$ cat config.mk
export PLATFORM = asap7
export DESIGN_NAME = ysyx_2022040010_mem_arbiter
export DESIGN_NICKNAME = d
export VERILOG_FILES = /design/src/rtl/ysyx_2022040010_mem_arbiter.sv
export SDC_FILE = /design/constraint.sdc
export NUM_CORES = 1
export LEC_CHECK = 0
export BUFFER_PORTS_ARGS = -buffer_cell BUFx4_ASAP7_75t_R
export CORE_AREA = 1 1 14.5 14.7
export CORNER = BC
export CTS_CLUSTER_DIAMETER = 15
export DETAILED_ROUTE_END_ITERATION = 8
export DIE_AREA = 0 0 15.5 15.7
export SYNTH_ARGS = -nofsm -noshare
export SYNTH_HDL_FRONTEND = slang
export SYNTH_SLANG_ARGS = --single-unit
$ cat constraint.sdc
# times in ps, capacitances in fF
create_clock -name clk -period 180 [get_ports clk]
set_input_delay 27 -clock clk [delete_from_list [all_inputs] [get_ports clk]]
set_output_delay 27 -clock clk [all_outputs]
set_load 1 [all_outputs]
$ cat src/rtl/ysyx_2022040010_mem_arbiter.sv
// ysyx_2022040010_mem_arbiter
// Shares the single-ported core memory bus between instruction fetch (IF)
// and the load/store unit (LS). LS has fixed priority, one transaction is
// outstanding at a time, and responses are routed back to the transaction
// owner with no added latency. IF responses made stale by a branch flush
// are swallowed through the drop flag.
// Optional feature macro: YSYX_2022040010_MEM_ARB_TIMEOUT_EN
//   defined   -> TMO_W-bit response timeout with sticky arb_timeout flag
//   undefined -> WAIT states wait indefinitely, arb_timeout tied low
module ysyx_2022040010_mem_arbiter #(
  parameter int ADDR_W = 32,
  parameter int DATA_W = 64,
  parameter int TMO_W  = 8
) (
  input  logic                  clk,
  input  logic                  rst_n,
  input  logic                  flush,
  input  logic                  if_req,
  input  logic [ADDR_W-1:0]     if_addr,
  output logic                  if_gnt,
  output logic                  if_rvalid,
  output logic [DATA_W-1:0]     if_rdata,
  input  logic                  ls_req,
  input  logic                  ls_we,
  input  logic [ADDR_W-1:0]     ls_addr,
  input  logic [DATA_W-1:0]     ls_wdata,
  input  logic [DATA_W/8-1:0]   ls_wmask,
  output logic                  ls_gnt,
  output logic                  ls_rvalid,
  output logic [DATA_W-1:0]     ls_rdata,
  output logic                  mem_req,
  output logic                  mem_we,
  output logic [ADDR_W-1:0]     mem_addr,
  output logic [DATA_W-1:0]     mem_wdata,
  output logic [DATA_W/8-1:0]   mem_wmask,
  input  logic                  mem_ready,
  input  logic                  mem_rvalid,
  input  logic [DATA_W-1:0]     mem_rdata,
  output logic                  stallreq_for_if,
  output logic                  stallreq_for_ls,
  output logic                  arb_timeout
);

  typedef enum logic [1:0] {
    IDLE    = 2'd0,
    WAIT_IF = 2'd1,
    WAIT_LS = 2'd2
  } state_t;

  state_t              state;
  logic                drop;
  logic                sel_ls;
  logic                sel_if;
  logic                accept;
  logic                tmo_hit;
  logic                done;
  logic [DATA_W-1:0]   resp_data;

  // A zero-width timeout counter is meaningless; reject it at elaboration.
  if (TMO_W < 1) begin : g_tmo_w_check
    $error("TMO_W must be at least 1");
  end

  // Requester selection: LS wins; IF is never offered while a flush is active.
  always_comb begin
    sel_ls = 1'b0;
    sel_if = 1'b0;
    case (state)
      IDLE: begin
        if (ls_req) begin
          sel_ls = 1'b1;
        end else if (if_req && !flush) begin
          sel_if = 1'b1;
        end else begin
          sel_ls = 1'b0;
        end
      end
      default: begin
        sel_ls = 1'b0;
        sel_if = 1'b0;
      end
    endcase
  end

  // Memory request mux; the bus is quiet whenever nothing is selected.
  always_comb begin
    mem_req   = sel_ls | sel_if;
    mem_we    = 1'b0;
    mem_addr  = '0;
    mem_wdata = '0;
    mem_wmask = '0;
    if (sel_ls) begin
      mem_we    = ls_we;
      mem_addr  = ls_addr;
      mem_wdata = ls_wdata;
      mem_wmask = ls_wmask;
    end else if (sel_if) begin
      mem_addr  = if_addr;
    end else begin
      mem_we    = 1'b0;
    end
  end

  assign accept = mem_req & mem_ready;
  assign if_gnt = sel_if & mem_ready;
  assign ls_gnt = sel_ls & mem_ready;

  // Completion: real response, or (timeout build) a forced empty response.
  always_comb begin
    done      = 1'b0;
    resp_data = '0;
    if ((state == WAIT_IF) || (state == WAIT_LS)) begin
      done = mem_rvalid | tmo_hit;
      if (mem_rvalid) begin
        resp_data = mem_rdata;
      end else begin
        resp_data = '0;
      end
    end else begin
      done = 1'b0;
    end
  end

  // Response routing; a flushed or pending-drop IF response never surfaces.
  always_comb begin
    if_rvalid = (state == WAIT_IF) & done & ~drop & ~flush;
    ls_rvalid = (state == WAIT_LS) & done;
    if (if_rvalid) begin
      if_rdata = resp_data;
    end else begin
      if_rdata = '0;
    end
    if (ls_rvalid) begin
      ls_rdata = resp_data;
    end else begin
      ls_rdata = '0;
    end
  end

  assign stallreq_for_if = if_req & ~if_rvalid & ~flush;
  assign stallreq_for_ls = ls_req & ~ls_rvalid;

  // Transaction FSM with the stale-fetch drop flag.
  always_ff @(posedge clk or negedge rst_n) begin
    if (!rst_n) begin
      state <= IDLE;
      drop  <= 1'b0;
    end else begin
      case (state)
        IDLE: begin
          if (accept) begin
            if (sel_ls) begin
              state <= WAIT_LS;
            end else begin
              state <= WAIT_IF;
              drop  <= flush;
            end
          end
        end
        WAIT_IF: begin
          if (done) begin
            state <= IDLE;
            drop  <= 1'b0;
          end else if (flush) begin
            drop  <= 1'b1;
          end
        end
        WAIT_LS: begin
          if (done) begin
            state <= IDLE;
          end
        end
        default: begin
          state <= IDLE;
          drop  <= 1'b0;
        end
      endcase
    end
  end

`ifdef YSYX_2022040010_MEM_ARB_TIMEOUT_EN
  logic [TMO_W-1:0] tmo_cnt;
  logic             tmo_flag;

  assign tmo_hit     = ((state == WAIT_IF) || (state == WAIT_LS)) & ~mem_rvalid
                       & (tmo_cnt == {TMO_W{1'b1}});
  assign arb_timeout = tmo_flag;

  // Counts silent WAIT cycles; held at zero in IDLE so each WAIT starts fresh.
  always_ff @(posedge clk or negedge rst_n) begin
    if (!rst_n) begin
      tmo_cnt  <= '0;
      tmo_flag <= 1'b0;
    end else begin
      if (state == IDLE) begin
        tmo_cnt <= '0;
      end else if (!mem_rvalid) begin
        tmo_cnt <= tmo_cnt + {{(TMO_W-1){1'b0}}, 1'b1};
      end
      if (tmo_hit) begin
        tmo_flag <= 1'b1;
      end
    end
  end
`else
  assign tmo_hit     = 1'b0;
  assign arb_timeout = 1'b0;
`endif

endmodule

Yosys cells after proc, flatten, opt, wreduce, memory -nomap -nowiden
Index checks and enable logic that the tools add are counted.
- register bits: 3
- memories: 0
- bits of input ports: 208
- memory bits (read-only): 0
- memory bits (writable): 0
- latch bits: 0
- multipliers: 0
- reduce and logical (&&, ||, !) cells: 7
- shift-type cells: 0
- mux-type cells: 24
- add/sub/neg operators: 0
- div/mod/pow operators: 0
- $lt $le $gt $ge: 0
- bitwise logic cells: 16
- eq/ne operators: 6
- operators by type and width (operator ; number):
    64-bit two-way mux ; 5
    32-bit two-way mux ; 2
    1-bit two-way mux ; 11
    1-bit AND ; 10
    8-bit two-way mux ; 1
    2-bit two-way mux ; 3
    1-bit NOT ; 5
    2-bit inequality test (second input constant) ; 2
    2-bit case mux with 2 select lines ; 1
    4-bit AND reduction ; 1
    3-bit inequality test (second input constant) ; 1
    1-bit case mux with 3 select lines ; 1
    2-bit by 1-bit == test with 1-bit output (second input constant) ; 1
    2-bit == test (second input constant) ; 1
    2-bit logical NOT ; 1
    2-bit by 1-bit inequality test with 1-bit output (second input constant) ; 1
    2-bit AND reduction ; 1
    2-bit OR reduction ; 1
    1-bit logical AND ; 1
    1-bit logical NOT ; 1
    1-bit logical OR ; 1
    1-bit bitwise OR ; 1

Depth between registers and ports, before layout
Gate-level depths: netlist of run 1.
- depth in word-level cells: 9
- gate-level depth with buffers: 6
- depth with buffers taken out: 4

Least setup slack after synthesis of run 1
OpenSTA, ideal clock, no wires.
- kind: register -> output
- from: register state[0]
- to: output port if_rdata[24]
- data arrival time: 148.9 ps
- path buffers: 2
- path slack: 4.1 ps
- cell stages (with the launch flop): 6
- path through: DFFASRHQNx1 INVx2 AND4x1 BUFx6f BUFx6f AND3x2
- longest elaborated chain between the ends: 7
- elaborated cells between the ends (all ways): 9
- ends and longest elaborated chain (what ; line ; source):
    from (decl) ; 50 ; state_t state;
    from (signal assigned) ; 146 ; state <= IDLE;
    from (signal assigned) ; 153 ; state <= WAIT_LS;
    from (signal assigned) ; 155 ; state <= WAIT_IF;
    2-bit by 1-bit == test with 1-bit output or 2-bit == test (tied branches) ; 112, 126 ;
    1-bit logical OR ; 112 ; if ((state == WAIT_IF) || (state == WAIT_LS)) begin
    1-bit two-way mux ; 112 ;
    1-bit AND (3 in series) ; 126 ; if_rvalid = (state == WAIT_IF) & done & ~drop & ~flush;
    64-bit two-way mux (*) ; 128 ; if (if_rvalid) begin
    to (decl) ; 22 ; output logic [DATA_W-1:0] if_rdata,
Every way passes the cells marked *; elsewhere a longest branch is shown, timed or not.

Worst setup path in the final report of run 1
- from: register state[0]
- to: output port stallreq_for_if
- longest elaborated chain between the ends: 9
- elaborated cells between the ends (all ways): 10
- ends and longest elaborated chain (what ; line ; source):
    2-bit by 1-bit == test with 1-bit output or 2-bit == test (tied branches) ; 112, 126 ;
    1-bit logical OR ; 112 ;
    1-bit two-way mux ; 112 ;
    1-bit AND (*) (3 in series) ; 126 ;
    1-bit NOT (*) ; 140 ; assign stallreq_for_if = if_req & ~if_rvalid & ~flush;
    1-bit AND (*) (2 in series) ; 140 ;
    to (decl) ; 39 ; output logic stallreq_for_if,
Marks and branches as above.

==> results.yml, run 1 <==
drt:
  viasPerCell: 5.89
  wl_m3_um: 996
  vias: 5117
  detail-route-antenna-nets: 0
  drc: 0
  detail_route.wl_per_cell_um: 2.55
  initialDrtViolationCount: 34
  drt-m2-wl_um: 603
  wl_m4_um: 395
  dr.pass1.iters: 4
  wirelength_mm: 2.21
critical_path:
  cp.arrival_ps: 197
  r2r-end: "drop"
  regToRegSetupSlack_ps: 1
  cp-end-kind: "output port"
  slowest_delay_ps: 47
  reg2reg_depth: 6
  crit_path_top_delay_cell: "DFFASRHQNx1"
  crit_fanout: 24
  crit_type: "reg -> out"
  critPathRequiredTime_ps: 153
  cp_top_family: "buffers and inverters"
  crit_path_start: "state[0]"
  crit_path_start_kind: "flip-flop"
  worst-path-buf-inv: 4
  crit_chain: "INVx2, AND4x2, BUFx6f, INVx1, AND3x1, BUFx4"
  rr_startpoint: "state[0]"
floorplan:
  num_rows: 50
  die_y_um: 15.7
  initial_utilization: 0.160
  core_um2: 182
  io-pin-count: 449
  die_area_um2: 243
  die_w_um: 15.5
yosys:
  netlist_top_cells_count: "AND2x2 (140), AND3x2 (39), AO22x1 (32)"
  yosys_warnings: 1
  syn_area_um2: 29.1
  yosys-top-cells-area: "AND2x2 (42%), AO22x1 (14%), AND3x2 (14%)"
  synth.distinct_cells: 21
  synth_top_area_frac: 0.420
  avgSynthCellArea_um2: 0.0974
  yosys.area.top_type: "AND2x2"
  ys_ff_latch: 3
  synthArstFlopShare: 1.00
  seq_area_frac_synth: 0.0390
  ys.flop_type: "DFFASRHQNx1"
  synth_most_common_cell: "AND2x2"
  synthCells: 299
timing:
  rsz0062_at_grt: "yes"
  fin_crit_sh: 1.24
  slew-limit-headroom: 0.878
  drv_slew: 0
  min_period_ps: 224
  hold_viol: 0
  tightest_slew_ps: 39.0
  clock.fmax_ghz: 4.47
  final.setup_skew_ps: 0.556
  finalSetupViolCount: 240
  fin_ws_ps: -43.5
outcome:
  status: "finished with violations"
  violations: "setup timing"
finish:
  diodes: 0
  n_fill_cell: 917
  area_growth_pct: 220
  post_route_cells_drive_above_1_share: 0.940
  finalNetCount: 978
  fin_cells: 869
placement:
  place_inst: 838
  dp_slack_ps: -6.13
  portBuffers: 447
  dpl.hpwl_mm: 1.80
  gp_congestion: 0.704
clock_network:
  worstSkewPairLatency_ps: 33
  cts_tree: "built"
  clk_path_buf_depth: 2
  clkSlewWorstSetupHoldPaths_ps: 8
  clock_sinks: 3
  clockRootBuffer: "BUFx4"
  cts_buffers: 3
  htree_num_levels: 1
power_and_ir_drop:
  ir_drop_mv: 2.27
  p_leak_uw: 0.0830
  power_uw: 890
  power.density_nw_per_um2: 9540
global_routing:
  grt_pass1_vias: 5365
  globalRouteTotalUtil: 0.100
  grt_pass1_wl_mm: 3.05
  grt_max_degree: 30
  grt-ovfl-total: 0
job:
  maxCapViolations: 0
worst_hold_path:
  hold_class: "in -> async"
## cells by family after synthesis
group           Yosys count  share of synthesized area
flops                     3                     0.0390
simple gates            213                      0.665
other cells               2                    0.00300
compound gates           38                      0.167
buf+inv                  43                      0.126
## cell usage in the layout, fill, tap and decap left out, drive strengths merged
cell       netlist  routed
INV              6       6
AO32             1       1
BUF             37     502
DFFASRHQN        3       3
AO21             2       2
AND2           140     140
TIEHI            1       3
TIELO            1       1
AND5             1       1
AND3            69      72
AO22            32      32
AND4             1       1
AOI211           1       1
NOR2             2       2
OA21             2       2
## repair_timing
action | 4_1_cts | 5_1_grt
pin swaps | 38 | 85
hold buffers | 1 | 0
cloned | 11 | 9
setup buffers | 5 | 3
hold endpoints to repair | 3 | 0
gates resized for setup | 245 | 205
endpoints found under the setup margin | 239 | 240
## layout make-up
| type | count | area, um^2 | share of cell area |
|---|---|---|---|
| tie | 4 | 0.175 | 0.00187 |
| inverter | 6 | 0.277 | 0.00297 |
| timing repair buffer | 498 | 58.3 | 0.625 |
| sequential | 3 | 1.14 | 0.0122 |
| clock buffer | 4 | 0.379 | 0.00406 |
| multi-input combinational | 254 | 30.1 | 0.322 |
| tap | 100 | 2.92 | 0.0312 |
## stage by stage
stage	util	hold slack, ps	cell area, um^2	setup TNS [ps]
floorplan	-	10.1	29.2	0
global placement	0.427	25.1	77.4	-403
detailed placement	0.427	25.2	77.4	-412
CTS	0.473	2.32	85.9	-7926
global route	0.514	2.57	93.3	-8765
finish	0.514	2.27	93.3	-7630
## state kept, by name, summed over array words and instances, names as in the netlist
signal	flops
state	2
drop	1
## routing by layer
layer / vias up / global-route usage / share of wire
M1: 1940 / - / -
M2: 2392 / 0.157 / 0.27
M3: 551 / 0.190 / 0.45
M4: 232 / 0.0917 / 0.18
M5: 2 / 0.0579 / 0.098
M6: 0 / 0 / 0.00045
M7: - / 0 / 0
## worst max-delay path by stage
stage                                 end  cells after the start
after global placement       if_rdata[33]                      5
final                     stallreq_for_if                      6
after floorplan              if_rdata[24]                      5
after detailed placement     if_rdata[37]                      5
after CTS                    if_rdata[25]                      5
after global routing          mem_addr[2]                      5
## power breakdown
| group | total, uW | switching (uW) | internal [uW] |
|---|---|---|---|
| clock | 60.7 | 14.2 | 46.4 |
| sequential | 21.1 | 1.80 | 19.3 |
| combinational | 808 | 252 | 556 |
| total | 890 | 268 | 622 |
Power figures use the tool's default switching activity.
==> run 2: changes to the inputs <==
--- a/config.mk
+++ b/config.mk
@@ -5,6 +5,7 @@
 export SDC_FILE = /design/constraint.sdc
 export NUM_CORES = 1
 export LEC_CHECK = 0
+export ABC_AREA = 1
 export BUFFER_PORTS_ARGS = -buffer_cell BUFx4_ASAP7_75t_R
 export CORE_AREA = 1 1 14.5 14.7
 export CORNER = BC
==> results.yml, run 2 <==
power_and_ir_drop:
  power.density_nw_per_um2: 9150
  p_leak_uw: 0.0830
  ir_drop_mv: 1.91
placement:
  portBuffers: 447
  dp_slack_ps: -18.3
  dpl.hpwl_mm: 1.80
  gp_congestion: 0.616
finish:
  final_common_cell: "BUFx4"
  regArea_um2: 1.14
  largest_register_ffs: 2
  top_register: "state"
  area_growth_pct: 181
  diodes: 0
  finalNetCount: 1010
  largest_registers: "state: 2 flops, drop: 1 flops"
  multi_input_area_um2: 28.7
  post_route_cells_drive_above_1_share: 0.836
  n_fill_cell: 892
  layout_common_cells: "BUFx4 (287), BUFx6f (100), BUFx4f (98)"
  post-route-util: 0.516
timing:
  hold_viol: 0
  min_period_ps: 232
  fin_ws_ps: -52.5
  final.setup_skew_ps: 0.486
  tightest_slew_ps: 85.1
  finalSetupViolCount: 239
  clock.fmax_ghz: 4.30
  tns_ps: -10469
  slew-limit-headroom: 0.734
  fin_crit_sh: 1.29
  drv_slew: 0
  rsz0062_at_grt: "yes"
drt:
  detail-route-antenna-nets: 0
  drc: 0
  viasPerCell: 5.89
  vias: 5307
  wirelength_mm: 2.17
  detail_route.wl_per_cell_um: 2.41
  dr.pass1.iters: 3
  initialDrtViolationCount: 84
global_routing:
  grt_pass1_wl_mm: 3.10
  grt_pass1_vias: 5359
  grt_max_degree: 63
  globalRouteTotalUtil: 0.101
  grt-ovfl-total: 0
critical_path:
  cp.arrival_ps: 205
  crit_fanout: 5
  cp-end-kind: "output port"
  critPathRequiredTime_ps: 153
  crit_path_start_kind: "flip-flop"
  crit_type: "reg -> out"
clock_network:
  htree_num_levels: 1
  worstSkewPairLatency_ps: 33
  clock_sinks: 3
  clockRootBuffer: "BUFx4"
  clk_path_buf_depth: 2
  cts_buffers: 3
  cts_tree: "built"
  clkSlewWorstSetupHoldPaths_ps: 8
yosys:
  netlist_top_cells_count: "AND2x2 (89), AND3x1 (66), AND2x4 (50)"
  avgSynthCellArea_um2: 0.105
  synth_top_area_frac: 0.233
  yosys-top-cells-area: "AND2x2 (23%), AND2x4 (22%), AND3x1 (17%)"
  synth.distinct_cells: 24
  synthArstFlopShare: 1.00
  ys_ff_latch: 3
  ys.flop_type: "DFFASRHQNx1"
  seq_area_frac_synth: 0.0341
  yosys_warnings: 1
  synth_most_common_cell: "AND2x2"
  synthCells: 318
  yosys.area.top_type: "AND2x2"
  syn_area_um2: 33.4
floorplan:
  num_rows: 50
  io-pin-count: 449
  die_y_um: 15.7
  die_w_um: 15.5
  die_area_um2: 243
  core_um2: 182
  initial_utilization: 0.184
worst_hold_path:
  hold_class: "in -> async"
outcome:
  status: "finished with violations"
  violations: "setup timing"
job:
  maxCapViolations: 0
==> run 2: layout make-up <==
type                    count  area share
clock buffers               4     0.00404
multi-input cells         263       0.306
tie cells                   4     0.00187
repair buffers            517       0.639
inverters                  10     0.00498
well taps                 100      0.0311
flip-flops and latches      3      0.0121
==> run 2: metal layers <==
metal	GRT usage	wire length, um	up-vias
M1	-	-	2039
M2	0.167	630	2453
M3	0.190	942	597
M4	0.0869	394	218
M5	0.0539	201	0
M6	0	0	0
M7	0	0	-
==> run 2: worst paths after layout <==
| path | from | endpoint | slack [ps] | depth (start not counted) |
|---|---|---|---|---|
| worst max-delay path | state[1] | if_rdata[56] | -52 | 8 |
| worst min-delay path | rst_n | state[1] | 1 | 2 |
| worst max register to register | state[1] | state[0] | -4 | 8 |
| worst min register to register | drop | drop | 56 | 4 |
| max in group asynchronous | rst_n | drop | 168 | 2 |
| min in group clk | mem_ready | drop | 23 | 4 |
==> run 2: report_power, final <==
group,switching [uW],internal (uW),leakage [uW]
Sequential,2.31,24.6,0.000325
Clock,15.0,46.5,0.000272
Combinational,266,503,0.0824
Total,283,574,0.0830
==> run 2: timing repair <==
action                                 4_1_cts  5_1_grt
pin swaps                                   24       49
setup buffers                               15       12
hold buffers                                 1        0
gates resized for setup                    203      126
endpoints found under the hold margin        3        0
gates cloned                                17        3
setup endpoints to repair                  239      241
==> run 2: worst max-delay path, stage by stage (launching register included) <==
cell	delay, ps
DFFASRHQNx1	47
INVx3	7
OR4x1	32
NOR2x2	12
BUFx6f	18
BUFx6f	15
BUFx12f	12
AND2x4	14
BUFx6f	11
==> run 2: logic make-up (layout without fill, tap and decap cells) <==
kind of cell,after synthesis,in the layout,synth area share
compound gates,41,41,0.142
buf+inv,51,531,0.142
flops,3,3,0.0341
other cells,2,4,0.00262
simple gates,221,222,0.679
==> run 2: per-stage QoR <==
step | cell area [um^2] | hold slack, ps | instances | power [uW]
5_1_grt | 93.7 | 1.84 | 901 | 887
2_1_floorplan | 33.5 | 10.1 | 320 | 280
4_1_cts | 89.5 | 1.62 | 896 | 839
6_report | 93.7 | 1.48 | 901 | 858
3_3_place_gp | 81.5 | 25.1 | 859 | 689
3_5_place_dp | 81.5 | 25.2 | 859 | 691
==> run 3: changes to the inputs <==
--- a/config.mk
+++ b/config.mk
@@ -12,6 +12,7 @@
 export CTS_CLUSTER_DIAMETER = 15
 export DETAILED_ROUTE_END_ITERATION = 8
 export DIE_AREA = 0 0 15.5 15.7
+export REMOVE_ABC_BUFFERS = 1
 export SYNTH_ARGS = -nofsm -noshare
 export SYNTH_HDL_FRONTEND = slang
 export SYNTH_SLANG_ARGS = --single-unit
==> constraint.sdc (replaced) <==
# times in ps, capacitances in fF
create_clock -name clk -period 240 [get_ports clk]
set_input_delay 36 -clock clk [delete_from_list [all_inputs] [get_ports clk]]
set_output_delay 36 -clock clk [all_outputs]
set_load 10 [all_outputs]
==> results.yml, run 3 (same netlist as run 2, synthesis figures left out) <==
finish:
  fin_cells: 888
  post_route_cells_drive_above_1_share: 0.834
  largest_register_ffs: 2
  finalNetCount: 997
  fin_area_um2: 97.5
  layout_common_cells: "BUFx4 (319), BUFx6f (112), AND2x2 (78)"
  area_growth_pct: 192
  top_register: "state"
  final_common_cell: "BUFx4"
  largest_registers: "state: 2 flops, drop: 1 flops"
  diodes: 0
clock_network:
  clk_path_buf_depth: 2
  clockRootBuffer: "BUFx4"
  clkSlewWorstSetupHoldPaths_ps: 7
  cts_tree: "built"
  worstSkewPairLatency_ps: 33
  clock_sinks: 3
  htree_num_levels: 1
  cts_buffers: 3
floorplan:
  io-pin-count: 449
  num_rows: 50
  die_area_um2: 243
  initial_utilization: 0.184
  die_y_um: 15.7
  core_um2: 182
  die_w_um: 15.5
drt:
  detail_route.wl_per_cell_um: 2.74
  initialDrtViolationCount: 120
  drc: 0
  dr.pass1.iters: 5
  wirelength_mm: 2.43
  viasPerCell: 6.12
  detail-route-antenna-nets: 0
  vias: 5432
global_routing:
  grt_max_degree: 67
  grt_pass1_wl_mm: 3.12
  globalRouteTotalUtil: 0.103
  grt-ovfl-total: 0
  grt_pass1_vias: 5135
critical_path:
  crit_fanout: 6
  critPathRequiredTime_ps: 204
  r2r-end: "state[0]"
  crit_type: "reg -> out"
  rr_startpoint: "state[0]"
  regToRegSetupSlack_ps: 70
  reg2reg_depth: 7
  cp-end-kind: "output port"
  crit_path_start_kind: "flip-flop"
  cp.arrival_ps: 214
timing:
  rsz0062_at_grt: "yes"
  clock.fmax_ghz: 4.01
  fin_ws_ps: -9.65
  finalSetupViolCount: 91
  min_period_ps: 250
  drv_slew: 0
  tightest_slew_ps: 126
  fin_crit_sh: 1.04
  slew-limit-headroom: 0.608
  final.setup_skew_ps: 0.623
  timing.hold.ws_ps: 10.8
  hold_viol: 0
placement:
  dpl_cell_area_um2: 79.3
  place_inst: 841
  dpl.hpwl_mm: 1.87
  portBuffers: 447
  gp_congestion: 0.614
outcome:
  status: "finished with violations"
  violations: "setup timing"
power_and_ir_drop:
  ir_drop_mv: 1.94
  p_leak_uw: 0.0909
  power.density_nw_per_um2: 9550
job:
  maxCapViolations: 0
worst_hold_path:
  hold_class: "in -> async"
==> run 3: per-stage QoR <==
stage / power, uW / setup WS (ps) / TNS [ps] / utilization
floorplan: 459 / -58.4 / -8529 / -
global placement: 769 / 15.3 / 0 / 0.437
detailed placement: 770 / 12.5 / 0 / 0.437
CTS: 859 / -4.80 / -117 / 0.468
global route: 953 / -14.8 / -1114 / 0.537
finish: 931 / -9.65 / -478 / 0.537
==> run 3: metal layers <==
metal / up-vias / global-route usage / routed length (um)
M1: 2013 / - / -
M2: 2583 / 0.170 / 688
M3: 642 / 0.187 / 1050
M4: 194 / 0.0930 / 467
M5: 0 / 0.0591 / 223
M6: 0 / 0 / 0
M7: - / 0 / 0
==> run 3: how the worst max path moves through the flow <==
stage	startpoint	to	slack, ps	cells after the start
2_1_floorplan	state[0]	ls_rdata[0]	-58	3
3_3_place_gp	mem_rvalid	if_rdata[60]	15	7
3_5_place_dp	mem_rvalid	if_rdata[60]	13	7
4_1_cts	state[1]	ls_rdata[39]	-5	6
5_1_grt	state[1]	if_rdata[60]	-15	8
6_report	state[1]	if_rdata[60]	-10	8
==> run 3: layout make-up <==
class                   count  area (um^2)
clock buffers               4        0.379
tie cells                   4        0.175
fillers                   816         84.1
multi-input cells         263         28.4
well taps                 100         2.92
repair buffers            504         63.9
inverters                  10        0.510
flip-flops and latches      3         1.14
==> run 3: worst max-delay path, stage by stage, from the launching register on <==
cell and delay (ps):
DFFASRHQNx1 42, BUFx3 16, INVx3 5, OR4x1 29, NOR2x2 16, BUFx6f 21, BUFx12f 15, AND2x2 15
BUFx6f 16
==> run 3: what timing repair did <==
| action | 4_1_cts | 5_1_grt |
|---|---|---|
| setup buffers | 7 | 12 |
| endpoints found under the hold margin | 3 | 0 |
| cloned | 6 | 18 |
| hold buffers | 1 | 0 |
| pin swaps | 21 | 37 |
| gates resized for setup | 173 | 221 |
| setup endpoints to repair | 218 | 234 |
==> run 3: power breakdown <==
| group | internal (uW) | switching [uW] |
|---|---|---|
| Combinational | 394 | 472 |
| Sequential | 18.5 | 1.22 |
| Clock | 34.8 | 9.76 |
